$ cat src/rtl/chan_mux_pkg.sv
// Shared types and constants for the chan_mux registered channel multiplexer.
package chan_mux_pkg;

  typedef enum logic [1:0] {
    StIdle = 2'd0,
    StHold = 2'd1,
    StScan = 2'd2
  } state_e;

  localparam logic MODE_DIRECT = 1'b0;
  localparam logic MODE_SCAN   = 1'b1;

endpackage

$ cat src/rtl/chan_mux_sel.sv
// Combinational N:1 W-bit selector built as log2(N) levels of 2:1 stages.
module chan_mux_sel #(
  parameter int unsigned N = 8,
  parameter int unsigned W = 1
) (
  input  logic [$clog2(N)-1:0] idx_i,
  input  logic [N*W-1:0]       d_i,
  output logic [W-1:0]         word_o
);

  localparam int unsigned SW = $clog2(N);

  logic [N*W-1:0] lvl;

  // Each level folds pairs (2j, 2j+1) into slot j, steered by one index bit, LSB first.
  always_comb begin
    lvl = d_i;
    for (int unsigned l = 0; l < SW; l++) begin
      for (int unsigned j = 0; j < (N >> (l + 1)); j++) begin
        lvl[j*W +: W] = idx_i[l] ? lvl[(2*j+1)*W +: W] : lvl[2*j*W +: W];
      end
    end
    word_o = lvl[W-1:0];
  end

endmodule

$ cat src/rtl/chan_mux.sv
// N-channel W-bit registered multiplexer with valid/ready output handshake.
// Optional auto-scan sweep enabled by defining CHAN_MUX_SCAN_EN.
module chan_mux
  import chan_mux_pkg::*;
#(
  parameter int unsigned N = 8,
  parameter int unsigned W = 1
) (
  input  logic                 clk_i,
  input  logic                 rst_ni,
  input  logic [N*W-1:0]       d_i,
  input  logic [$clog2(N)-1:0] sel_i,
  input  logic                 sel_load_i,
  input  logic                 mode_i,
  input  logic                 start_i,
  input  logic                 out_ready_i,
  output logic                 out_valid_o,
  output logic [W-1:0]         f_o,
  output logic [$clog2(N)-1:0] ch_o,
  output logic                 busy_o
);

  localparam int unsigned SW = $clog2(N);

  state_e         state_q;
  logic [SW-1:0]  cur_sel_q;
  logic [SW-1:0]  ch_q;
  logic [W-1:0]   f_q;
  logic           valid_q;

  logic [SW-1:0]  k;
  logic [SW-1:0]  mux_idx;
  logic [W-1:0]   mux_word;

  // A same-cycle sel_load takes effect for the capture it accompanies.
  assign k = sel_load_i ? sel_i : cur_sel_q;

`ifdef CHAN_MUX_SCAN_EN
  assign mux_idx = (state_q == StScan) ? ch_q + SW'(1) : k;
`else
  logic unused_mode;
  assign unused_mode = mode_i;
  assign mux_idx     = k;
`endif

  chan_mux_sel #(
    .N (N),
    .W (W)
  ) u_sel (
    .idx_i  (mux_idx),
    .d_i    (d_i),
    .word_o (mux_word)
  );

  always_ff @(posedge clk_i) begin
    if (!rst_ni) begin
      state_q   <= StIdle;
      cur_sel_q <= '0;
      ch_q      <= '0;
      f_q       <= '0;
      valid_q   <= 1'b0;
    end else begin
      if (sel_load_i) begin
        cur_sel_q <= sel_i;
      end
      unique case (state_q)
        StIdle: begin
          if (start_i) begin
            valid_q <= 1'b1;
`ifdef CHAN_MUX_SCAN_EN
            if (mode_i == MODE_SCAN) begin
              f_q     <= d_i[W-1:0];
              ch_q    <= '0;
              state_q <= StScan;
            end else begin
              f_q     <= mux_word;
              ch_q    <= k;
              state_q <= StHold;
            end
`else
            f_q     <= mux_word;
            ch_q    <= k;
            state_q <= StHold;
`endif
          end
        end
        StHold: begin
          if (out_ready_i) begin
            valid_q <= 1'b0;
            state_q <= StIdle;
          end
        end
`ifdef CHAN_MUX_SCAN_EN
        StScan: begin
          if (out_ready_i) begin
            if (ch_q == SW'(N - 1)) begin
              valid_q <= 1'b0;
              state_q <= StIdle;
            end else begin
              f_q  <= mux_word;
              ch_q <= ch_q + SW'(1);
            end
          end
        end
`endif
        default: begin
          valid_q <= 1'b0;
          state_q <= StIdle;
        end
      endcase
    end
  end

  assign out_valid_o = valid_q;
  assign f_o         = f_q;
  assign ch_o        = ch_q;
  assign busy_o      = (state_q != StIdle);

endmodule

$ cat config.mk
export PLATFORM = ihp-sg13g2
export DESIGN_NAME = chan_mux
export DESIGN_NICKNAME = d
export VERILOG_FILES = /design/src/rtl/chan_mux_pkg.sv /design/src/rtl/chan_mux_sel.sv /design/src/rtl/chan_mux.sv
export SDC_FILE = /design/constraint.sdc
export NUM_CORES = 1
export LEC_CHECK = 0
export ABC_AREA = 1
export BUFFER_PORTS_ARGS = -buffer_cell sg13g2_buf_1
export CAP_MARGIN = 0
export CORE_AREA = 20 20 83 86
export DETAILED_ROUTE_END_ITERATION = 10
export DIE_AREA = 0 0 103 106
export GPL_TIMING_DRIVEN = 0
export PLACE_DENSITY = 0.46
export SLEW_MARGIN = 20
export SYNTH_ARGS = -nofsm -noshare
export SYNTH_HDL_FRONTEND = slang
export SYNTH_SLANG_ARGS = --single-unit
$ cat constraint.sdc
create_clock -name clk_i -period 1.85 [get_ports clk_i]
set_input_delay 0.555 -clock clk_i [delete_from_list [all_inputs] [get_ports clk_i]]
set_output_delay 0.555 -clock clk_i [all_outputs]
set_load 0.01 [all_outputs]
==> results of run 1 <==
worst paths after layout:
path	startpoint	endpoint	slack, ns	depth (start not counted)
setup / recovery	sel_load_i	f_o	0.65	8
hold / removal	ch_o[1]	ch_o[1]	0.34	2
setup reg to reg	cur_sel_q[2]	f_o	1.03	7
hold reg to reg	ch_o[1]	ch_o[1]	0.34	2
state kept, by name, summed over array words and instances, names as in the netlist:
register	cells
ch_o	3
cur_sel_q	3
f_o	1
out_valid_o	1
metrics by stage:
step                      setup WS, ns  total power, uW  cell area, sq um  hold slack [ns]
after floorplan                 0.7266            282.9             840.1           0.3275
after global placement          0.4782            303.1             992.5           0.3227
after detailed placement        0.4674            303.6             992.5           0.3243
after CTS                       0.6297            371.8              1020           0.3431
after global routing            0.5646            387.6              1020           0.3651
final                           0.6509            366.6              1020           0.3392
synthesized netlist by cell type:
cell | n | area share, %
nand2_1 | 7 | 6.4
nor2_1 | 5 | 4.6
a21oi_1 | 3 | 3.4
dfrbpq_1 | 8 | 50
nand3_1 | 10 | 11
nor2b_1 | 2 | 2.3
nor2b_2 | 1 | 1.6
tiehi | 1 | 0.92
o21ai_1 | 5 | 5.7
nand2_2 | 3 | 4.1
inv_2 | 2 | 1.8
nand2b_1 | 2 | 2.3
buf_1 | 1 | 0.92
inv_4 | 1 | 1.4
and2_1 | 1 | 1.1
inv_1 | 3 | 2.1
metal layers:
metal | global-route usage [%] | wire, microns
Metal3 | 3.983 | 862
Metal5 | 0 | 0
Metal4 | 0 | 0
Metal2 | 6.253 | 894
cell families after synthesis:
kind of cell    synth area share [%]
other cells                   0.9195
simple gates                   34.02
compound gates                 9.195
buf+inv                        6.207
flops                          49.66
power by group through the flow:
| stage | registers (uW) | clock network (uW) | logic (uW) |
|---|---|---|---|
| 4_1_cts | 251 | 70.9 | 50.1 |
| 2_1_floorplan | 256 | 0 | 27.3 |
| 5_1_grt | 251 | 79.6 | 56.5 |
| 3_5_place_dp | 254 | 0 | 49.6 |
| 3_3_place_gp | 254 | 0 | 49.3 |
| 6_report | 251 | 66.9 | 48.8 |
final cells by class:
class	count	share of cell area, %
Clock buffer	3	2.669
Timing Repair Buffer	21	14.95
Inverter	6	4.093
Sequential cell	8	38.43
Buffer	1	0.7117
Tie cell	8	5.694
Multi-Input combinational cell	39	33.45
worst max-delay path, cell delays in order:
cell	delay, ns
buf_1	0.12
inv_4	0.05
o21ai_1	0.16
and2_1	0.15
nand3_1	0.08
nand2_1	0.04
nor2b_1	0.03
nor2b_1	0.04
==> metrics.yaml, run 1 <==
status: "completed"
grt_pass1_vias: 450
nNetsFinal: 105
cts-resized-gates: 0
drtPass1Iterations: 4
vias_per_cell: 4.791
drive_gt1_share_pct: 11.63
antenna_found_initial: 0
clockPowerShare_pct: 18.2
power_switching_uw: 66.46
fin_cells: 86
die_y_microns: 106
pwr-share-comb_pct: 13.3
grt_overflow: 0
worstMarginPinSlew_ns: 0.1922
cts_tree: "built"
nFillCells: 283
io_pins: 23
cts.sinks: 8
wirelength_microns: 1757
drv_fanout: 0
dp_hpwl_microns: 1512
cp_max_fo: 4
clockBufferDepth: 2
portBuffers: 21
cts_root_buf: "buf_2"
drtAntennaViolNets: 0
endpoint_kind: "register"
seqPwrFrac_pct: 68.5
numCtsBuffers: 3
cap_violations: 0
p_int_uw: 300.0
crit_type: "in -> reg"
cts_setup_buffers: 0
setup-tns-final_ns: 0
start_util_pct: 20.91
startpoint_type: "primary input"
clk_pin_slew_ns: 0.05
diodes: 0
grt_max_degree: 8
grt_pass1_wl_microns: 2865
yosys_warnings: 1
critPathArrivalTime_ns: 1.23
ys_seq_elements: 8
min_path_type: "reg -> reg"
die_x_microns: 103
multi_input_area_sq_um: 341.1
drt_iter0_drc: 16
setup_violations: 0
syn_to_final_growth_pct: 29.20
rows: 16
slew_violations: 0
wire_per_inst_microns: 20.43
hold_buffers: 0
netSwitchingFraction_pct: 18.13
drc: 0
final_cell_mix: "22 x buf_1, 10 x nand3_1, 8 x dfrbpq_1, 8 x tiehi, 7 x nand2_1"
slew_headroom_pct: 92.34
core-area_sq_um: 3774
fmax_mhz: 833.9
final_common_cell: "buf_1"
cts_max_level: 1
p_per_area_nw_per_um2: 359.6
peakVddDrop_mv: 1.676
crit_required_ns: 1.88
fin_util_pct: 27.02
synthDistinctLibCells: 16
avgSynthCellArea_sq_um: 14.35
power.leakage_uw: 0.1706
hold_violations: 0
routabilityCongestion: 0.4872
layout_min_cycle_time_ns: 1.199
dr_total_vias: 412
fin_crit_sh_pct: 64.82
synth.yosys.seq_area_share_pct: 49.66
fin_skew_ns: 0.001646
grt_use_total_pct: 2.476
dp.cells: 83
worstSkewPairLatency_ns: 0.15
nWellTaps: 0
die_area_sq_um: 10920
grt_setup_unrepaired: "false"
register_area_sq_um: 391.9
syn-cell-area_sq_um: 789.3
synth_cells: 55
(Power assumes the default switching activity.)
==> run 2: changes to the inputs <==
PLACE_DENSITY = 0.48   (was 0.46)
clock period = 1 ns   (was 1.85 ns; I/O delays follow)
==> metrics.yaml, run 2 (synthesis gave the netlist of run 1 again) <==
nWellTaps: 0  # unchanged
dp_hpwl_microns: 1481  # -2.0%
fin_crit_sh_pct: 91.77
dr_total_vias: 406  # -1.5%
worst_r2r_path_depth: 7  # unchanged
place_ws_ns: -0.1263  # -0.5937 ns
critPathArrivalTime_ns: 0.95  # -0.28 ns
slew_violations: 0  # unchanged
setup_violations: 0  # unchanged
drc: 0  # unchanged
fin_util_pct: 27.60  # +0.58 points
final_common_cell: "buf_1"
portBuffers: 21  # unchanged
setup_slack_ns: 0.08231  # -0.5686 ns
grt_max_degree: 8  # unchanged
startpoint_type: "primary input"
drtAntennaViolNets: 0  # unchanged
r2r_setup_slack_ns: 0.18  # -0.85 ns
clk_pin_slew_ns: 0.05  # about the same
p_int_uw: 557.8  # +86%
netSwitchingFraction_pct: 18.21  # +0.086 points
fin_cells: 89  # +3.5%
peakVddDrop_mv: 8.816  # +430%
start_util_pct: 20.91  # unchanged
p_per_area_nw_per_um2: 655.0  # +82%
clockPowerShare_pct: 18.4  # +0.2 points
routabilityCongestion: 0.4967  # +1.9%
layout_min_cycle_time_ns: 0.9177
die_area_sq_um: 10920  # unchanged
cts.sinks: 8  # unchanged
wire_per_inst_microns: 19.33  # -5.4%
drt_iter0_drc: 36  # +20
cts-resized-gates: 0  # unchanged
power_switching_uw: 124.3  # +87%
cts_max_level: 1  # unchanged
status: "completed"
startpoint: "sel_load_i"
slew_headroom_pct: 92.52  # +0.18 points
pwr-share-comb_pct: 13.6  # +0.3 points
diodes: 0  # unchanged
dp.cells: 83  # unchanged
io_pins: 23  # unchanged
grt_pass1_wl_microns: 2563  # -11%
cap_violations: 0  # unchanged
power.leakage_uw: 0.1686  # -1.2%
fin_skew_ns: 0.0005812  # -0.001065 ns
final_cell_mix: "25 x buf_1, 10 x nand3_1, 8 x dfrbpq_1, 8 x tiehi, 7 x nand2_1"
die_x_microns: 103  # unchanged
crit_required_ns: 1.04  # -0.84 ns
worstMarginPinSlew_ns: 0.1877  # -0.004492 ns
drv_fanout: 0  # unchanged
vias_per_cell: 4.562  # -4.8%
grt_overflow: 0  # unchanged
seqPwrFrac_pct: 68.0  # -0.5 points
placed_area_sq_um: 992.5  # unchanged
cp-endpoint: "f_o"
wirelength_microns: 1720  # -2.1%
clockBufferDepth: 2  # unchanged
grt_setup_unrepaired: "false"
cp_max_fo: 4  # unchanged
cts_root_buf: "buf_2"
grt_pass1_vias: 411  # -8.7%
worstSkewPairLatency_ns: 0.15  # about the same
drtPass1Iterations: 3  # -1
core-area_sq_um: 3774  # unchanged
numCtsBuffers: 3  # unchanged
grt_use_total_pct: 2.350  # -0.13 points
rows: 16  # unchanged
cts_tree: "built"
crit_type: "in -> reg"
drive_gt1_share_pct: 11.24  # -0.39 points
hold_violations: 0  # unchanged
die_y_microns: 106  # unchanged
fin_hold_ws_ns: 0.3308  # -0.008333 ns
nNetsFinal: 108  # +2.9%
syn_to_final_growth_pct: 31.95
antenna_found_initial: 0  # unchanged
fin_area_sq_um: 1041  # +2.1%
reg2reg_from: "cur_sel_q[2]"
endpoint_kind: "register"
min_path_type: "reg -> reg"
fmax_mhz: 1090
r2r_end: "f_o"
run 2: how the worst min path moves through the flow:
stage           startpoint     endpoint  slack, ns  cells past startpoint
2_1_floorplan      ch_o[0]      ch_o[0]       0.33                      2
3_3_place_gp       ch_o[2]      ch_o[2]       0.32                      2
3_5_place_dp       ch_o[0]      ch_o[0]       0.32                      2
4_1_cts            ch_o[2]      ch_o[2]       0.34                      2
5_1_grt        out_ready_i  out_valid_o       0.35                      3
6_report           ch_o[0]      ch_o[0]       0.33                      2
run 2: routing by layer:
| layer | vias to the layer above | wire length (microns) | track usage [%] | share of wire [%] |
|---|---|---|---|---|
| Metal1 | 245 | - | - | - |
| Metal3 | 0 | 790 | 3.357 | 46 |
| Metal2 | 161 | 930 | 6.529 | 54 |
| Metal4 | 0 | 0 | 0 | 0 |
| Metal5 | - | 0 | 0 | 0 |
run 2: repair_timing:
action | CTS | global route
hold endpoints to repair | 0 | 0
setup buffers | 0 | 3
hold buffers | 0 | 0
setup endpoints to repair | 0 | 1
run 2: worst max-delay path, cell delays in order:
cell	delay (ns)
buf_1	0.12
inv_4	0.05
o21ai_1	0.14
and2_1	0.14
nand3_1	0.08
nand2_1	0.04
nor2b_1	0.04
nor2b_1	0.05
run 2: power groups by stage:
stage | logic, uW | clock network (uW) | registers, uW
2_1_floorplan | 50.4 | 0 | 473
3_3_place_gp | 91.1 | 0 | 470
3_5_place_dp | 90.5 | 0 | 470
4_1_cts | 91.1 | 130 | 464
5_1_grt | 107 | 141 | 465
6_report | 92.7 | 125 | 464
run 2: cell type report:
| cell class | instances | area, sq um |
|---|---|---|
| fillers | 285 | 2732 |
| flip-flops and latches | 8 | 391.9 |
| multi-input cells | 39 | 341.1 |
| repair buffers | 24 | 174.2 |
| tie cells | 8 | 58.06 |
| inverters | 6 | 41.73 |
| clock buffers | 3 | 27.22 |
| plain buffers | 1 | 7.258 |
run 2: metrics by stage:
| stage | TNS [ns] | total power, uW |
|---|---|---|
| 3_5_place_dp | -0.1263 | 560.6 |
| 5_1_grt | 0 | 712.8 |
| 2_1_floorplan | 0 | 523.3 |
| 6_report | 0 | 682.2 |
| 4_1_cts | 0 | 685.4 |
| 3_3_place_gp | -0.1314 | 561.2 |
==> run 3: changes to the inputs <==
PLACE_DENSITY = 0.38   (was 0.48)
==> metrics.yaml, run 3 (synthesis gave the netlist of run 1 again) <==
grt_pass1_vias: 458  # +11%
drc: 0  # unchanged
io_pins: 23  # unchanged
startpoint_type: "primary input"
netSwitchingFraction_pct: 18.31  # +0.092 points
grt_max_degree: 8  # unchanged
die_y_microns: 106  # unchanged
antenna_found_initial: 0  # unchanged
portBuffers: 21  # unchanged
peakVddDrop_mv: 3.918  # -56%
r2r_setup_slack_ns: 0.18  # about the same
power_switching_uw: 124.9  # +0.52%
layout_min_cycle_time_ns: 0.8915  # -0.02615 ns
cts_max_level: 1  # unchanged
min_path_type: "reg -> reg"
p_int_uw: 557.2  # about the same
cp_max_fo: 4  # unchanged
power.leakage_uw: 0.1693  # +0.45%
cap_violations: 0  # unchanged
crit_buf_inv: 2  # unchanged
die_x_microns: 103  # unchanged
dr_total_vias: 418  # +3.0%
top_layer_used: "Metal4"
drt_iter0_drc: 15  # -58%
final_cell_mix: "23 x buf_1, 10 x nand3_1, 8 x dfrbpq_1, 8 x tiehi, 7 x nand2_1"
r2r_end: "f_o"
vias_per_cell: 4.750  # +4.1%
seqPwrFrac_pct: 68.0  # about the same
grt_use_total_pct: 2.553  # +0.20 points
drv_fanout: 0  # unchanged
numCtsBuffers: 3  # unchanged
clockPowerShare_pct: 18.5  # about the same
drive_gt1_share_pct: 12.50  # +1.3 points
fin_crit_sh_pct: 89.15  # -2.6 points
pwr-share-comb_pct: 13.5  # about the same
fmax_mhz: 1122  # +2.9%
startpoint: "sel_load_i"
status: "completed"
endpoint_kind: "register"
wirelength_microns: 1727  # +0.41%
reg2reg_from: "cur_sel_q[2]"
grt_pass1_wl_microns: 2858  # +12%
drtAntennaViolNets: 0  # unchanged
slew_headroom_pct: 92.77  # +0.25 points
clk_pin_slew_ns: 0.05  # about the same
path_cells: "buf_2, inv_4, o21ai_1, and2_1, nand3_1, nand2_1, nor2b_1, nor2b_1"
grt_setup_unrepaired: "false"
die_area_sq_um: 10920  # unchanged
cp_slowest_cell: "o21ai_1"
setup_violations: 0  # unchanged
core-area_sq_um: 3774  # unchanged
final_common_cell: "buf_1"
cp_common_cell: "nor2b_1"
metal2_length_microns: 832  # -11%
grt_overflow: 0  # unchanged
wire_per_inst_microns: 19.63  # +1.5%
cts_tree: "built"
nNetsFinal: 107  # -0.93%
dp.cells: 83  # unchanged
total_power_uw: 682.3  # about the same
fin_cells: 88  # -1.1%
critPathArrivalTime_ns: 0.93  # -0.02 ns
fin_skew_ns: 0.003358  # +0.002777 ns
critical_path.top_delay_family: "simple AND/OR/NAND/NOR gates"
cts.sinks: 8  # unchanged
drtPass1Iterations: 4  # +1
routabilityCongestion: 0.4960  # -0.14%
worstSkewPairLatency_ns: 0.15  # about the same
nWellTaps: 0  # unchanged
cts_root_buf: "buf_2"
critical_path.max_stage_delay_ns: 0.16  # +0.02 ns
wl_metal3_microns: 891  # +13%
slew_violations: 0  # unchanged
crit_required_ns: 1.04  # about the same
p_per_area_nw_per_um2: 658.6  # +0.54%
cp-endpoint: "f_o"
clockBufferDepth: 2  # unchanged
syn_to_final_growth_pct: 31.26
diodes: 0  # unchanged
worstMarginPinSlew_ns: 0.1813  # -0.006343 ns
crit_cells: 8  # unchanged
worst_r2r_path_depth: 7  # unchanged
wl_metal4_microns: 3  # +3 microns
hold_violations: 0  # unchanged
hold_buffers: 0  # unchanged
rows: 16  # unchanged
crit_type: "in -> reg"
nFillCells: 287  # +0.70%
start_util_pct: 20.91  # unchanged
-- run 3: changes by cell type in the layout (fill, tap and decap cells not counted), sizes merged --
cell / change
buf: -1
-- run 3: layout make-up --
cell class                      count  area (sq um)  area share [%]
Inverter                            6         41.73           4.028
Timing Repair Buffer               23         168.7           16.29
Buffer                              1         7.258          0.7005
Clock buffer                        3         27.22           2.627
Sequential cell                     8         391.9           37.83
Multi-Input combinational cell     39         341.1           32.92
Tie cell                            8         58.06           5.604
-- run 3: what timing repair did --
action	CTS	global route
setup buffers	0	2
endpoints found under the hold margin	0	0
resized for setup	0	1
endpoints found under the setup margin	0	1
-- run 3: worst reg2reg max path, stage by stage (launching register included) --
cell      delay [ns]
dfrbpq_1        0.18
inv_1           0.03
o21ai_1         0.16
inv_2           0.08
nand3_1         0.06
nand3_1         0.07
nor2b_1         0.08
nor2b_1         0.05
-- run 3: through the flow --
step / setup TNS [ns] / utilization [%] / hold WS [ns] / cell area [sq um] / setup WS [ns]
2_1_floorplan: 0 / - / 0.3275 / 840.1 / 0.1316
3_3_place_gp: -0.1463 / 26.30 / 0.3268 / 992.5 / -0.1463
3_5_place_dp: -0.1359 / 26.30 / 0.3222 / 992.5 / -0.1359
4_1_cts: 0 / 27.02 / 0.3364 / 1020 / 0.02529
5_1_grt: 0 / 27.45 / 0.3537 / 1036 / 0.009604
6_report: 0 / 27.45 / 0.3295 / 1036 / 0.1085
-- run 3: how the worst min path moves through the flow --
| stage | cells after the start | startpoint | end |
|---|---|---|---|
| after floorplan | 2 | ch_o[0] | ch_o[0] |
| after CTS | 2 | ch_o[0] | ch_o[0] |
| after global placement | 2 | ch_o[2] | ch_o[2] |
| after detailed placement | 2 | ch_o[0] | ch_o[0] |
| after global routing | 2 | rst_ni | f_o |
| final | 2 | ch_o[0] | ch_o[0] |
-- run 3: power groups by stage --
stage	logic [uW]	registers [uW]	clock network, uW
floorplan	50.4	473	0
global placement	92.0	470	0
detailed placement	91.0	470	0
CTS	92.0	464	133
global route	108	465	146
finish	92.2	464	126
-- run 3: per-layer routing --
| metal | vias to the layer above | track usage, % |
|---|---|---|
| Metal2 | 171 | 6.529 |
| Metal3 | 2 | 4.049 |
| Metal5 | - | 0 |
| Metal4 | 0 | 0 |
| Metal1 | 245 | - |
